[src/rtl/instruction_fetch_unit.sv]
// Single-slot instruction fetch stage: pc register, IF/ID slot with valid/ready handshake and redirect.
// Optional misaligned-redirect trap is enabled by defining FETCH_MISALIGN_TRAP_EN.
module instruction_fetch_unit #(
  parameter logic [31:0] RESET_PC = 32'h0000_0000,
  parameter int          IMEM_AW  = 10
) (
  input  logic               clk,
  input  logic               rst_n,
  output logic [IMEM_AW-1:0] imem_addr,
  input  logic [31:0]        imem_rdata,
  input  logic               redirect_valid,
  input  logic [31:0]        redirect_pc,
  output logic               out_valid,
  input  logic               out_ready,
  output logic [31:0]        out_instr,
  output logic [31:0]        out_pc,
  output logic               out_fault,
  output logic [31:0]        fetch_count,
  output logic [1:0]         dbg_state
);

  // Handshake: the slot transfers on a cycle where out_valid && out_ready; while
  // out_valid is high and out_ready low, out_instr/out_pc/out_fault hold steady.
  typedef enum logic [1:0] {
    ST_BOOT  = 2'd0,
    ST_RUN   = 2'd1,
    ST_FAULT = 2'd2
  } state_e;

  localparam logic [31:0] NOP = 32'h0000_0013;

  state_e      state_q, state_d;
  logic [31:0] pc_q, pc_d;
  logic [31:0] instr_q, instr_d;
  logic [31:0] slot_pc_q, slot_pc_d;
  logic [31:0] count_q, count_d;
  logic        valid_q, valid_d;
  logic        fault_q, fault_d;
  logic        accept;
  logic        load;
  logic        misaligned;

`ifdef FETCH_MISALIGN_TRAP_EN
  assign misaligned = redirect_valid && (redirect_pc[1:0] != 2'b00);
`else
  assign misaligned = 1'b0;
`endif

  always_ff @(posedge clk or negedge rst_n) begin
    if (!rst_n) begin
      state_q   <= ST_BOOT;
      pc_q      <= RESET_PC;
      instr_q   <= NOP;
      slot_pc_q <= 32'd0;
      count_q   <= 32'd0;
      valid_q   <= 1'b0;
      fault_q   <= 1'b0;
    end else begin
      state_q   <= state_d;
      pc_q      <= pc_d;
      instr_q   <= instr_d;
      slot_pc_q <= slot_pc_d;
      count_q   <= count_d;
      valid_q   <= valid_d;
      fault_q   <= fault_d;
    end
  end

  // Redirect wins over everything and always leaves BOOT.
  always_comb begin
    state_d = state_q;
    if (redirect_valid) begin
      state_d = misaligned ? ST_FAULT : ST_RUN;
    end else if (state_q == ST_BOOT) begin
      state_d = ST_RUN;
    end
  end

  always_comb begin
    accept    = valid_q && out_ready;
    load      = (state_q == ST_RUN) && (!valid_q || out_ready);
    pc_d      = pc_q;
    instr_d   = instr_q;
    slot_pc_d = slot_pc_q;
    valid_d   = valid_q;
    fault_d   = fault_q;
    count_d   = count_q + {31'd0, accept};
    if (redirect_valid) begin
      // A misaligned target becomes a fault slot; otherwise flush and refetch.
      pc_d    = misaligned ? redirect_pc : (redirect_pc & 32'hFFFF_FFFC);
      valid_d = misaligned;
      fault_d = misaligned;
      if (misaligned) begin
        slot_pc_d = redirect_pc;
        instr_d   = NOP;
      end
    end else if (load) begin
      instr_d   = imem_rdata;
      slot_pc_d = pc_q;
      valid_d   = 1'b1;
      fault_d   = 1'b0;
      pc_d      = pc_q + 32'd4;
    end else if (accept) begin
      valid_d = 1'b0;
      fault_d = 1'b0;
    end
  end

  always_comb begin
    imem_addr   = pc_q[IMEM_AW+1:2];
    out_valid   = valid_q;
    out_instr   = instr_q;
    out_pc      = slot_pc_q;
    out_fault   = fault_q;
    fetch_count = count_q;
    dbg_state   = state_q;
  end

endmodule

[config.mk]
export PLATFORM = ihp-sg13g2
export DESIGN_NAME = instruction_fetch_unit
export DESIGN_NICKNAME = d
export VERILOG_FILES = /design/src/rtl/instruction_fetch_unit.sv
export SDC_FILE = /design/constraint.sdc
export NUM_CORES = 1
export LEC_CHECK = 0
export BUFFER_PORTS_ARGS = -buffer_cell sg13g2_buf_2
export CORE_MARGIN = 20
export CORE_UTILIZATION = 58
export CTS_BUF_LIST = sg13g2_buf_2 sg13g2_buf_4 sg13g2_buf_8
export CTS_CLUSTER_SIZE = 5
export DETAILED_ROUTE_END_ITERATION = 8
export GPL_TIMING_DRIVEN = 0
export PLACE_DENSITY_LB_ADDON = 0.08
export REMOVE_ABC_BUFFERS = 1
export SYNTH_ARGS = -nofsm -noshare
export SYNTH_HDL_FRONTEND = slang
export SYNTH_SLANG_ARGS = --single-unit
[constraint.sdc]
create_clock -name clk -period 2.4 [get_ports clk]
set_input_delay 0.6 -clock clk [delete_from_list [all_inputs] [get_ports clk]]
set_output_delay 0.6 -clock clk [all_outputs]
set_load 0.05 [all_outputs]
# Word-level counts from Yosys, hierarchy flattened
# Cells that the tools add are included.
[word_totals] regBits=132 in_bits=68 output_inout_bits=110
[classes] add_sub_neg=2 n_eq_ne=1 muxes=13 bitwise=1 n_reduce_logical=9
[op_table] operator="$mux 32" count=6
[op_table] operator="$add 32x1->32" count=1
[op_table] operator="$add 32x3->32 const B" count=1
[op_table] operator="$mux 1" count=5
[op_table] operator="$mux 2" count=2
[op_table] operator="$reduce_bool 2->1" count=2
[op_table] operator="$reduce_bool 3->1" count=1
[op_table] operator="$eq 2x1->1 const B" count=1
[op_table] operator="$logic_and 1x1->1" count=2
[op_table] operator="$logic_not 2->1" count=1
[op_table] operator="$reduce_and 2->1" count=1
[op_table] operator="$logic_not 1->1" count=1
[op_table] operator="$logic_or 1x1->1" count=1
[op_table] operator="$not 1->1" count=1

# Logic depth before layout (Yosys ltp)
# Gate-level depths: netlist of run 1.
[logic_depth] depth_word=5 depth_mapped=8

# Least setup slack after synthesis of run 1
# OpenSTA, ideal clock, no wires.
[synth_timing] path_kind="in2reg" from="in out_ready" to="reg count_q[22], in the netlist fetch_count[22]" setup_ps=130 arrival_time_ps=1465 setup_slack_ps=805 stages=5 n_path_buf=0 path_cell_list="and4_2 nand4_1 nor4_2 nand4_1 xnor2_1"
[synth_between] elab_chain_len=2
[synth_rtl] item="start, declared" line="14" text="input logic out_ready,"
[synth_rtl] item="$logic_and 1x1->1" line="80" text="accept = valid_q && out_ready;"
[synth_rtl] item="$add 32x1->32" line="87" text="count_d = count_q + {31'd0, accept};"
[synth_rtl] item="via count_d[22]" line="36" text="logic [31:0] count_q, count_d;"
[synth_rtl] item="end signal, assigned" line="63" text="count_q <= count_d;"
[synth_rtl] item="end, declared" line="36"
# The timed path passes the listed nets, and every way through them passes these cells.
# A chain may end at the register's enable or synchronous reset.

# Worst setup path after layout of run 1
[layout_timing] from="in out_ready" to="reg slot_pc_q[31], in the netlist out_pc[31]"
[layout_between] elab_chain_len=3
[layout_rtl] item="$logic_or 1x1->1" line="81" text="load = (state_q == ST_RUN) && (!valid_q || out_ready);"
[layout_rtl] item="$logic_and 1x1->1" line="81"
[layout_rtl] item="$reduce_and 2->1 (no line)"
[layout_rtl] item="end signal, assigned" line="62" text="slot_pc_q <= slot_pc_d;"
[layout_rtl] item="end, declared" line="35" text="logic [31:0] slot_pc_q, slot_pc_d;"
# No other way between the ends.

==> results of run 1 <==
-- power breakdown --
part | switching, W | internal (W) | total, W
combinational | 0.000630 | 0.000321 | 0.000951
sequential | 0.000134 | 0.00316 | 0.00329
clock | 0.000597 | 0.000989 | 0.00159
-- logic make-up after synthesis --
logic type,share of synthesized area
simple gates,0.127
flops,0.603
xor+xnor,0.0879
mux,0.110
buf+inv,0.0434
compound gates,0.0275
other cells,0.00142
-- worst min path at each step --
stage / startpoint / endpoint / slack [ns]
after CTS: fetch_count[30] / fetch_count[30] / 0.29
final: fetch_count[30] / fetch_count[30] / 0.29
after floorplan: out_instr[0] / out_instr[0] / 0.28
after detailed placement: fetch_count[31] / fetch_count[31] / 0.28
after global placement: fetch_count[31] / fetch_count[31] / 0.27
after global routing: imem_rdata[4] / out_instr[4] / 0.29
-- worst register-to-register path, stage by stage, from the launching register on --
cell	delay, ns
dfrbpq_1	0.22
nand2b_1	0.16
nand2_1	0.12
nor2_1	0.11
buf_1	0.18
buf_1	0.20
buf_1	0.26
mux2_1	0.22
-- metrics by stage --
| stage | hold slack, ns | utilization |
|---|---|---|
| 5_1_grt | 0.292 | 0.743 |
| 6_report | 0.290 | 0.743 |
| 4_1_cts | 0.292 | 0.743 |
| 3_3_place_gp | 0.269 | 0.672 |
| 2_1_floorplan | 0.281 | - |
| 3_5_place_dp | 0.279 | 0.692 |
-- state kept, by name, summed over array words and instances (netlist names) --
name and count:
out_pc 30, out_instr 32, dbg_state 1, pc_q 30, fetch_count 32, out_valid 1
-- layout make-up --
| class | instances | area [sq um] | area share |
|---|---|---|---|
| multi-input combinational | 295 | 3600 | 0.285 |
| inverter | 16 | 87.1 | 0.00688 |
| sequential | 126 | 6170 | 0.488 |
| clock buffer | 49 | 856 | 0.0677 |
| clock inverter | 2 | 10.9 | 0.000860 |
| timing repair buffer | 218 | 1890 | 0.150 |
| tie | 5 | 36.3 | 0.00287 |
-- layer usage --
layer / routed length, um / up-vias / global-route usage
Metal3: 8550 / 28 / 0.139
Metal4: 132 / 0 / 0
Metal5: 0 / - / 0
Metal1: - / 2190 / -
Metal2: 12300 / 1874 / 0.249
-- placed cells by master (no fill, tap or decap), drive strengths merged, types with 6 or more instances in the layout --
master / netlist / layout
buf: 45 / 267
dfrbpq: 126 / 126
mux2: 62 / 62
nand2: 46 / 46
xnor2: 43 / 43
o21ai: 27 / 27
nand4: 21 / 21
xor2: 19 / 19
inv: 16 / 18
nor4: 15 / 15
nand3: 14 / 14
and2: 11 / 11
nor2: 11 / 11
nor3: 10 / 10
and4: 6 / 6
==> results.ini, run 1 <==
[outcome]
status=finished, violations left
failed_checks=fanout limit

[setup_path]
worstPathMaxFanout=8
timing.rr.start=out_valid
cp_slowest_stage_delay_ns=0.26
crit_path_end_kind=register
crit_required_ns=2.70
r2r_end=out_pc[31]
crit_family=buffers and inverters
critPathLaunch=out_ready
crit_path_start_kind=input port
cp_common_cell=buf_1
rr_worst_depth=7
regToRegSetupSlack_ns=0.80
cp_num_buf_inv=4
critical_path_class=input port to register
arrival_ns=1.94
critPathSlowestCell=buf_1
endpoint=out_pc[31]
cp_num_cells=8
path_cells=buf_2 > nand2b_1 > nand2_1 > nor2_1 > buf_1 > buf_1 > buf_1 > mux2_1

[drt]
vias=4092
dr.pass1.iters=4
drc=0
via_per_inst=5.76
wl_per_cell_um=29.5
first_iter_violations=186
ant_nets=0
routed_wl_um=20900

[cts]
clock_latency_ns=0.42
ctsHtreeMaxLevel=5
post_cts_resized=0
clock_sinks=126
numCtsBuffers=49
clock-root-buffer=buf_4
cts_setup_buffers=0
clockBufferDepth=3
cts_tree=built
clkSlewWorstSetupHoldPaths_ns=0.03
cts_hold_buf=0

[global_route]
grt_pass1_wl_um=31900
overflow=0
grt_max_degree=17
first_global_vias=4502
antenna_found_initial=0
track_usage=0.0938

[sta]
setup_viol_count_final=0
hold_violations=0
tns_ns=0
timing.final.crit_period_ns=1.65
fin_worst_skew_ns=0.00897
drv_fanout=1
rsz0062_at_grt=false
fin_ws_ns=0.752
post-route-period-util=0.687
slew_viol_final=0
worst_slew_pin_slew_ns=0.438
slew_headroom=0.825
fmax_mhz=607

[placed_design]
hpwl_um=16300
portBuffers=171
pre_cts_ws_ns=0.297
placedCellCount=660
gp_congestion=0.562
place_area_sq_um=11800

[synth]
synth_top_area_cell=dfrbpq_1
synthesis.area_sq_um=10200
yosysMostFrequentCell=dfrbpq_1
synth_commonest_cells=dfrbpq_1 (126), mux2_1 (62), nand2_1 (46)
synth_sequential_area_ratio=0.603
ys.warnings.count=1
synth.avg_cell_area_sq_um=21.1
yosysTopAreaCellShare=0.603
synth_ff_type=dfrbpq_1
ys_types=26
synth-seq-cells=126
synth_area_leaders=dfrbpq_1 (60%), mux2_1 (11%), xnor2_1 (6.1%), nand2_1 (3.3%), xor2_1 (2.7%)
syn_inst=484

[power_and_ir_drop]
peakVddDrop_mv=6.75
finalPower_w=0.00583
power_leakage_nw=360
power_density_nw_per_um2=461

[floorplan]
initial_core_util=0.601
row_count=34
fp.dieW_um=173
die_h_um=173
n_tap_cell=0
core_area_sq_um=17000
die-area_sq_um=29900
io_pins=178

[finish]
fin_cells=711
drive_above_1_share=0.314
antennaDiodeCount=0
final_area_sq_um=12700
n_fill_cell=729
area_growth_pct=23.7
fin_nets=779

[hold_path]
holdPathStages=1
hp-class=register to register

[job]
drv_cap=0

Note: power is estimated with default switching activity, not from simulation.
==> inputs of run 2 (changes only) <==
CORE_UTILIZATION = 48   (was 58)
clock period = 1.45 ns   (was 2.4 ns; I/O delays follow)
==> run 2 against run 1 <==
Net effect:
- the run still ends with fanout limit unresolved
- critical path type unchanged
- die area is 16% higher
- clock-buffer cell count unchanged
- sequential power increased by 66%
- first-iteration DRC count up 16%
- critical endpoint is now out_instr[17]
- highest routed layer unchanged
- clock skew is 0.0055 ns lower
==> results.ini, run 2 (synthesized netlist as in run 1, its figures left out) <==
[outcome]
status=finished, violations left
failed_checks=fanout limit

[drt]
top_layer_used=Metal4
drt-metal2-wl_um=12200
first_iter_violations=216
vias=4167
routed_wl_um=21800
dr.pass1.iters=4
route.metal4.wl_um=98
ant_nets=0
via_per_inst=5.76
drc=0
wl_metal3_um=9510
wl_per_cell_um=30.2

[power_and_ir_drop]
clkPwrFrac=0.339
p_switching_w=0.00242
power_leakage_nw=553
combinationalPowerShare=0.149
power_density_nw_per_um2=814
switching_share=0.227
p_seq_frac=0.512
peakVddDrop_mv=9.54
intPower_w=0.00825

[hold_path]
hp-start=imem_rdata[4]
hp-class=input port to register

[floorplan]
die_h_um=186
row_count=37
initial_core_util=0.503
core_area_sq_um=20300
die-area_sq_um=34600
n_tap_cell=0
fp.dieW_um=186
io_pins=178

[setup_path]
crit_path_end_kind=register
arrival_ns=1.58
timing.rr.start=pc_q[11]
crit_path_start_kind=input port
critPathLaunch=redirect_valid
worstPathMaxFanout=8
crit_required_ns=1.63
critical_path_class=input port to register

[global_route]
antenna_found_initial=0
grt_max_degree=17
first_global_vias=4513
grt_pass1_wl_um=32700
overflow=0
track_usage=0.0855

[cts]
clockBufferDepth=3
clock_sinks=126
clock-root-buffer=buf_8
cts_tree=built
clkSlewWorstSetupHoldPaths_ns=0.02
ctsHtreeMaxLevel=5
cts_hold_buf=0
numCtsBuffers=49
clock_latency_ns=0.30

[sta]
rsz0062_at_grt=true
setup_viol_count_final=0
fmax_mhz=710
fin_worst_skew_ns=0.00352
fin_ws_ns=0.0414
timing.final.crit_period_ns=1.41
drv_fanout=1
slew_viol_final=0
worst_hold_slack_ns=0.198
hold_violations=0
post-route-period-util=0.971
worst_slew_pin_slew_ns=0.252
slew_headroom=0.899

[job]
drv_cap=0

[placed_design]
pre_cts_ws_ns=-0.809
place_area_sq_um=11800
placedCellCount=661
gp_congestion=0.530
portBuffers=171
hpwl_um=16800

[finish]
fin_util=0.644
multiInputGateArea_sq_um=3610
seq_area_sq_um=6170
drive_above_1_share=0.332
layout_commonest_cell=buf_2
final_cell_mix=buf_2 (181), dfrbpq_1 (126), mux2_1 (62), buf_8 (49), nand2_1 (46)
fin_cells=723
area_growth_pct=28.1
final_area_sq_um=13100
fin_nets=791
antennaDiodeCount=0
n_fill_cell=980

run 2: changes by cell type in the layout (fill, tap and decap cells not counted):
| cell | previous run | this run |
|---|---|---|
| buf_1 | 47 | 43 |
| buf_2 | 171 | 181 |
| buf_8 | 16 | 49 |
| nor2_1 | 10 | 9 |
| buf_4 | 33 | 6 |
| nor2_2 | 1 | 2 |
run 2: final timing paths:
check                                  end  slack (ns)  cells after the start
min in group asynchronous         pc_q[28]        0.40                      2
hold reg to reg            fetch_count[31]        0.27                      1
max in group asynchronous   fetch_count[7]        0.28                      5
setup / recovery             out_instr[17]        0.04                      9
setup reg to reg                  pc_q[21]        0.11                      6
hold / removal                out_instr[4]        0.20                      2
run 2: cell type report:
| class | instances | area share |
|---|---|---|
| clock inverters | 2 | 0.000830 |
| flip-flops and latches | 126 | 0.471 |
| repair buffers | 230 | 0.156 |
| tie cells | 5 | 0.00277 |
| clock buffers | 49 | 0.0882 |
| multi-input cells | 295 | 0.275 |
| inverters | 16 | 0.00664 |
run 2: repair_timing:
item	CTS	global route
endpoints found under the setup margin	57	39
setup buffers	4	7
gates resized for setup	14	4
pin swaps	3	4
run 2: power groups by stage:
stage               combinational [W]  sequential (W)  clock [W]
floorplan                    0.000395         0.00612          0
global placement              0.00161         0.00550          0
detailed placement            0.00160         0.00550          0
CTS                           0.00161         0.00547    0.00366
global route                  0.00169         0.00551    0.00385
finish                        0.00159         0.00546    0.00362
run 2: layer usage:
layer | vias to the layer above | track usage
Metal5 | - | 0
Metal4 | 0 | 0
Metal3 | 21 | 0.132
Metal2 | 1923 | 0.220
Metal1 | 2223 | -
run 2: critical path: stages:
cell    delay, ns
buf_2        0.06
buf_1        0.12
buf_1        0.13
buf_2        0.14
nor2_2       0.13
buf_4        0.18
buf_4        0.15
buf_4        0.14
mux2_1       0.17
run 2: per-stage QoR:
stage	total power (W)	setup TNS (ns)
5_1_grt	0.0110	-0.178
3_3_place_gp	0.00711	-264.76
2_1_floorplan	0.00651	-98.22
6_report	0.0107	0
4_1_cts	0.0107	0
3_5_place_dp	0.00709	-31.76
==> inputs of run 3 (changes only) <==
CORE_ASPECT_RATIO = 1.4   (was not set)
==> run 3 against run 2 <==
Net effect:
- the run still ends with fanout limit unresolved
- final cell count down 0.41%
- fmax is 0.52% higher
- clock skew up 0.0055 ns
- critical endpoint is now pc_q[21]
- largest cell class unchanged
==> results.ini, run 3 (synthesized netlist as in run 1, its figures left out) <==
[finish]
fin_nets=788
final_cell_mix=buf_2 (178), dfrbpq_1 (126), mux2_1 (62), buf_8 (49), nand2_1 (46)
final_area_sq_um=13100
area_growth_pct=28.3
antennaDiodeCount=0
fin_util=0.643
layout_commonest_cell=buf_2
drive_above_1_share=0.336
fin_cells=720
n_fill_cell=1018

[outcome]
failed_checks=fanout limit
status=finished, violations left

[floorplan]
initial_core_util=0.501
n_tap_cell=0
die-area_sq_um=34800
row_count=44
die_h_um=213
core_area_sq_um=20400
io_pins=178
fp.dieW_um=163

[drt]
wl_metal3_um=9770
ant_nets=0
dr.pass1.iters=4
routed_wl_um=22000
route.metal4.wl_um=372
drc=0
first_iter_violations=205
via_per_inst=5.83
wl_per_cell_um=30.6
top_layer_used=Metal4
drt-metal2-wl_um=11900
vias=4197

[placed_design]
place_area_sq_um=11800
gp_congestion=0.543
hpwl_um=16800
placedCellCount=660
portBuffers=171

[sta]
drv_fanout=1
fin_worst_skew_ns=0.00901
post-route-period-util=0.966
hold_violations=0
rsz0062_at_grt=true
worst_slew_pin_slew_ns=0.270
tns_ns=0
timing.final.crit_period_ns=1.40
fmax_mhz=714
slew_headroom=0.892
slew_viol_final=0
setup_viol_count_final=0

[cts]
clock_latency_ns=0.30
numCtsBuffers=49
cts_tree=built
ctsHtreeMaxLevel=5
clkSlewWorstSetupHoldPaths_ns=0.02
clockBufferDepth=3
clock_sinks=126
clock-root-buffer=buf_8

[global_route]
grt_pass1_wl_um=33500
grt_max_degree=17
antenna_found_initial=0
first_global_vias=4573
track_usage=0.0870
overflow=0

[power_and_ir_drop]
power_leakage_nw=549
power_density_nw_per_um2=812
peakVddDrop_mv=10.8

[hold_path]
hp-class=input port to register

[setup_path]
regToRegSetupSlack_ns=0.05
crit_path_end_kind=register
crit_required_ns=1.62
worstPathMaxFanout=8
crit_path_start_kind=register
arrival_ns=1.57
critical_path_class=register to register

[job]
drv_cap=0

run 3: worst max-delay path, cell delays in order, from the launching register on:
cell and delay (ns):
dfrbpq_1 0.25, and4_1 0.21, nand4_1 0.18, buf_1 0.20, nor4_1 0.21, xnor2_1 0.15
o21ai_1 0.07
run 3: stage by stage:
stage | hold slack [ns] | total power (W) | worst slack [ns]
6_report | 0.193 | 0.0107 | 0.0486
5_1_grt | 0.153 | 0.0110 | -0.0290
4_1_cts | 0.179 | 0.0107 | 0.00298
3_5_place_dp | 0.273 | 0.00709 | -0.802
3_3_place_gp | 0.268 | 0.00711 | -2.84
2_1_floorplan | 0.281 | 0.00651 | -1.59
run 3: final cells by class:
type	count	area (sq um)	area share
tie	5	36.3	0.00276
clock buffer	49	1160	0.0880
timing repair buffer	227	2020	0.154
sequential	126	6170	0.470
inverter	16	87.1	0.00663
multi-input combinational	295	3650	0.278
clock inverter	2	10.9	0.000829
run 3: power breakdown:
group / internal (W) / switching (W)
registers: 0.00524 / 0.000220
clock network: 0.00247 / 0.00115
logic: 0.000539 / 0.00105
run 3: worst paths after layout:
kind,from,end,cells past startpoint
max in group asynchronous,rst_n,pc_q[21],5
hold / removal,imem_rdata[1],out_instr[1],2
setup reg to reg,pc_q[9],pc_q[21],6
setup / recovery,pc_q[9],pc_q[21],6
min in group asynchronous,rst_n,out_instr[8],3
hold reg to reg,fetch_count[31],fetch_count[31],1
run 3: layer usage:
metal | vias up | global-route usage
Metal3 | 53 | 0.135
Metal4 | 0 | 0
Metal2 | 1921 | 0.222
Metal1 | 2223 | -
Metal5 | - | 0
run 3: repair_timing:
| item | 4_1_cts | 5_1_grt |
|---|---|---|
| gates cloned | 0 | 0 |
| hold buffers | 0 | 0 |
| endpoints found under the setup margin | 48 | 41 |
| gates resized for setup | 12 | 9 |
| pin swaps | 1 | 4 |
| setup buffers | 3 | 6 |
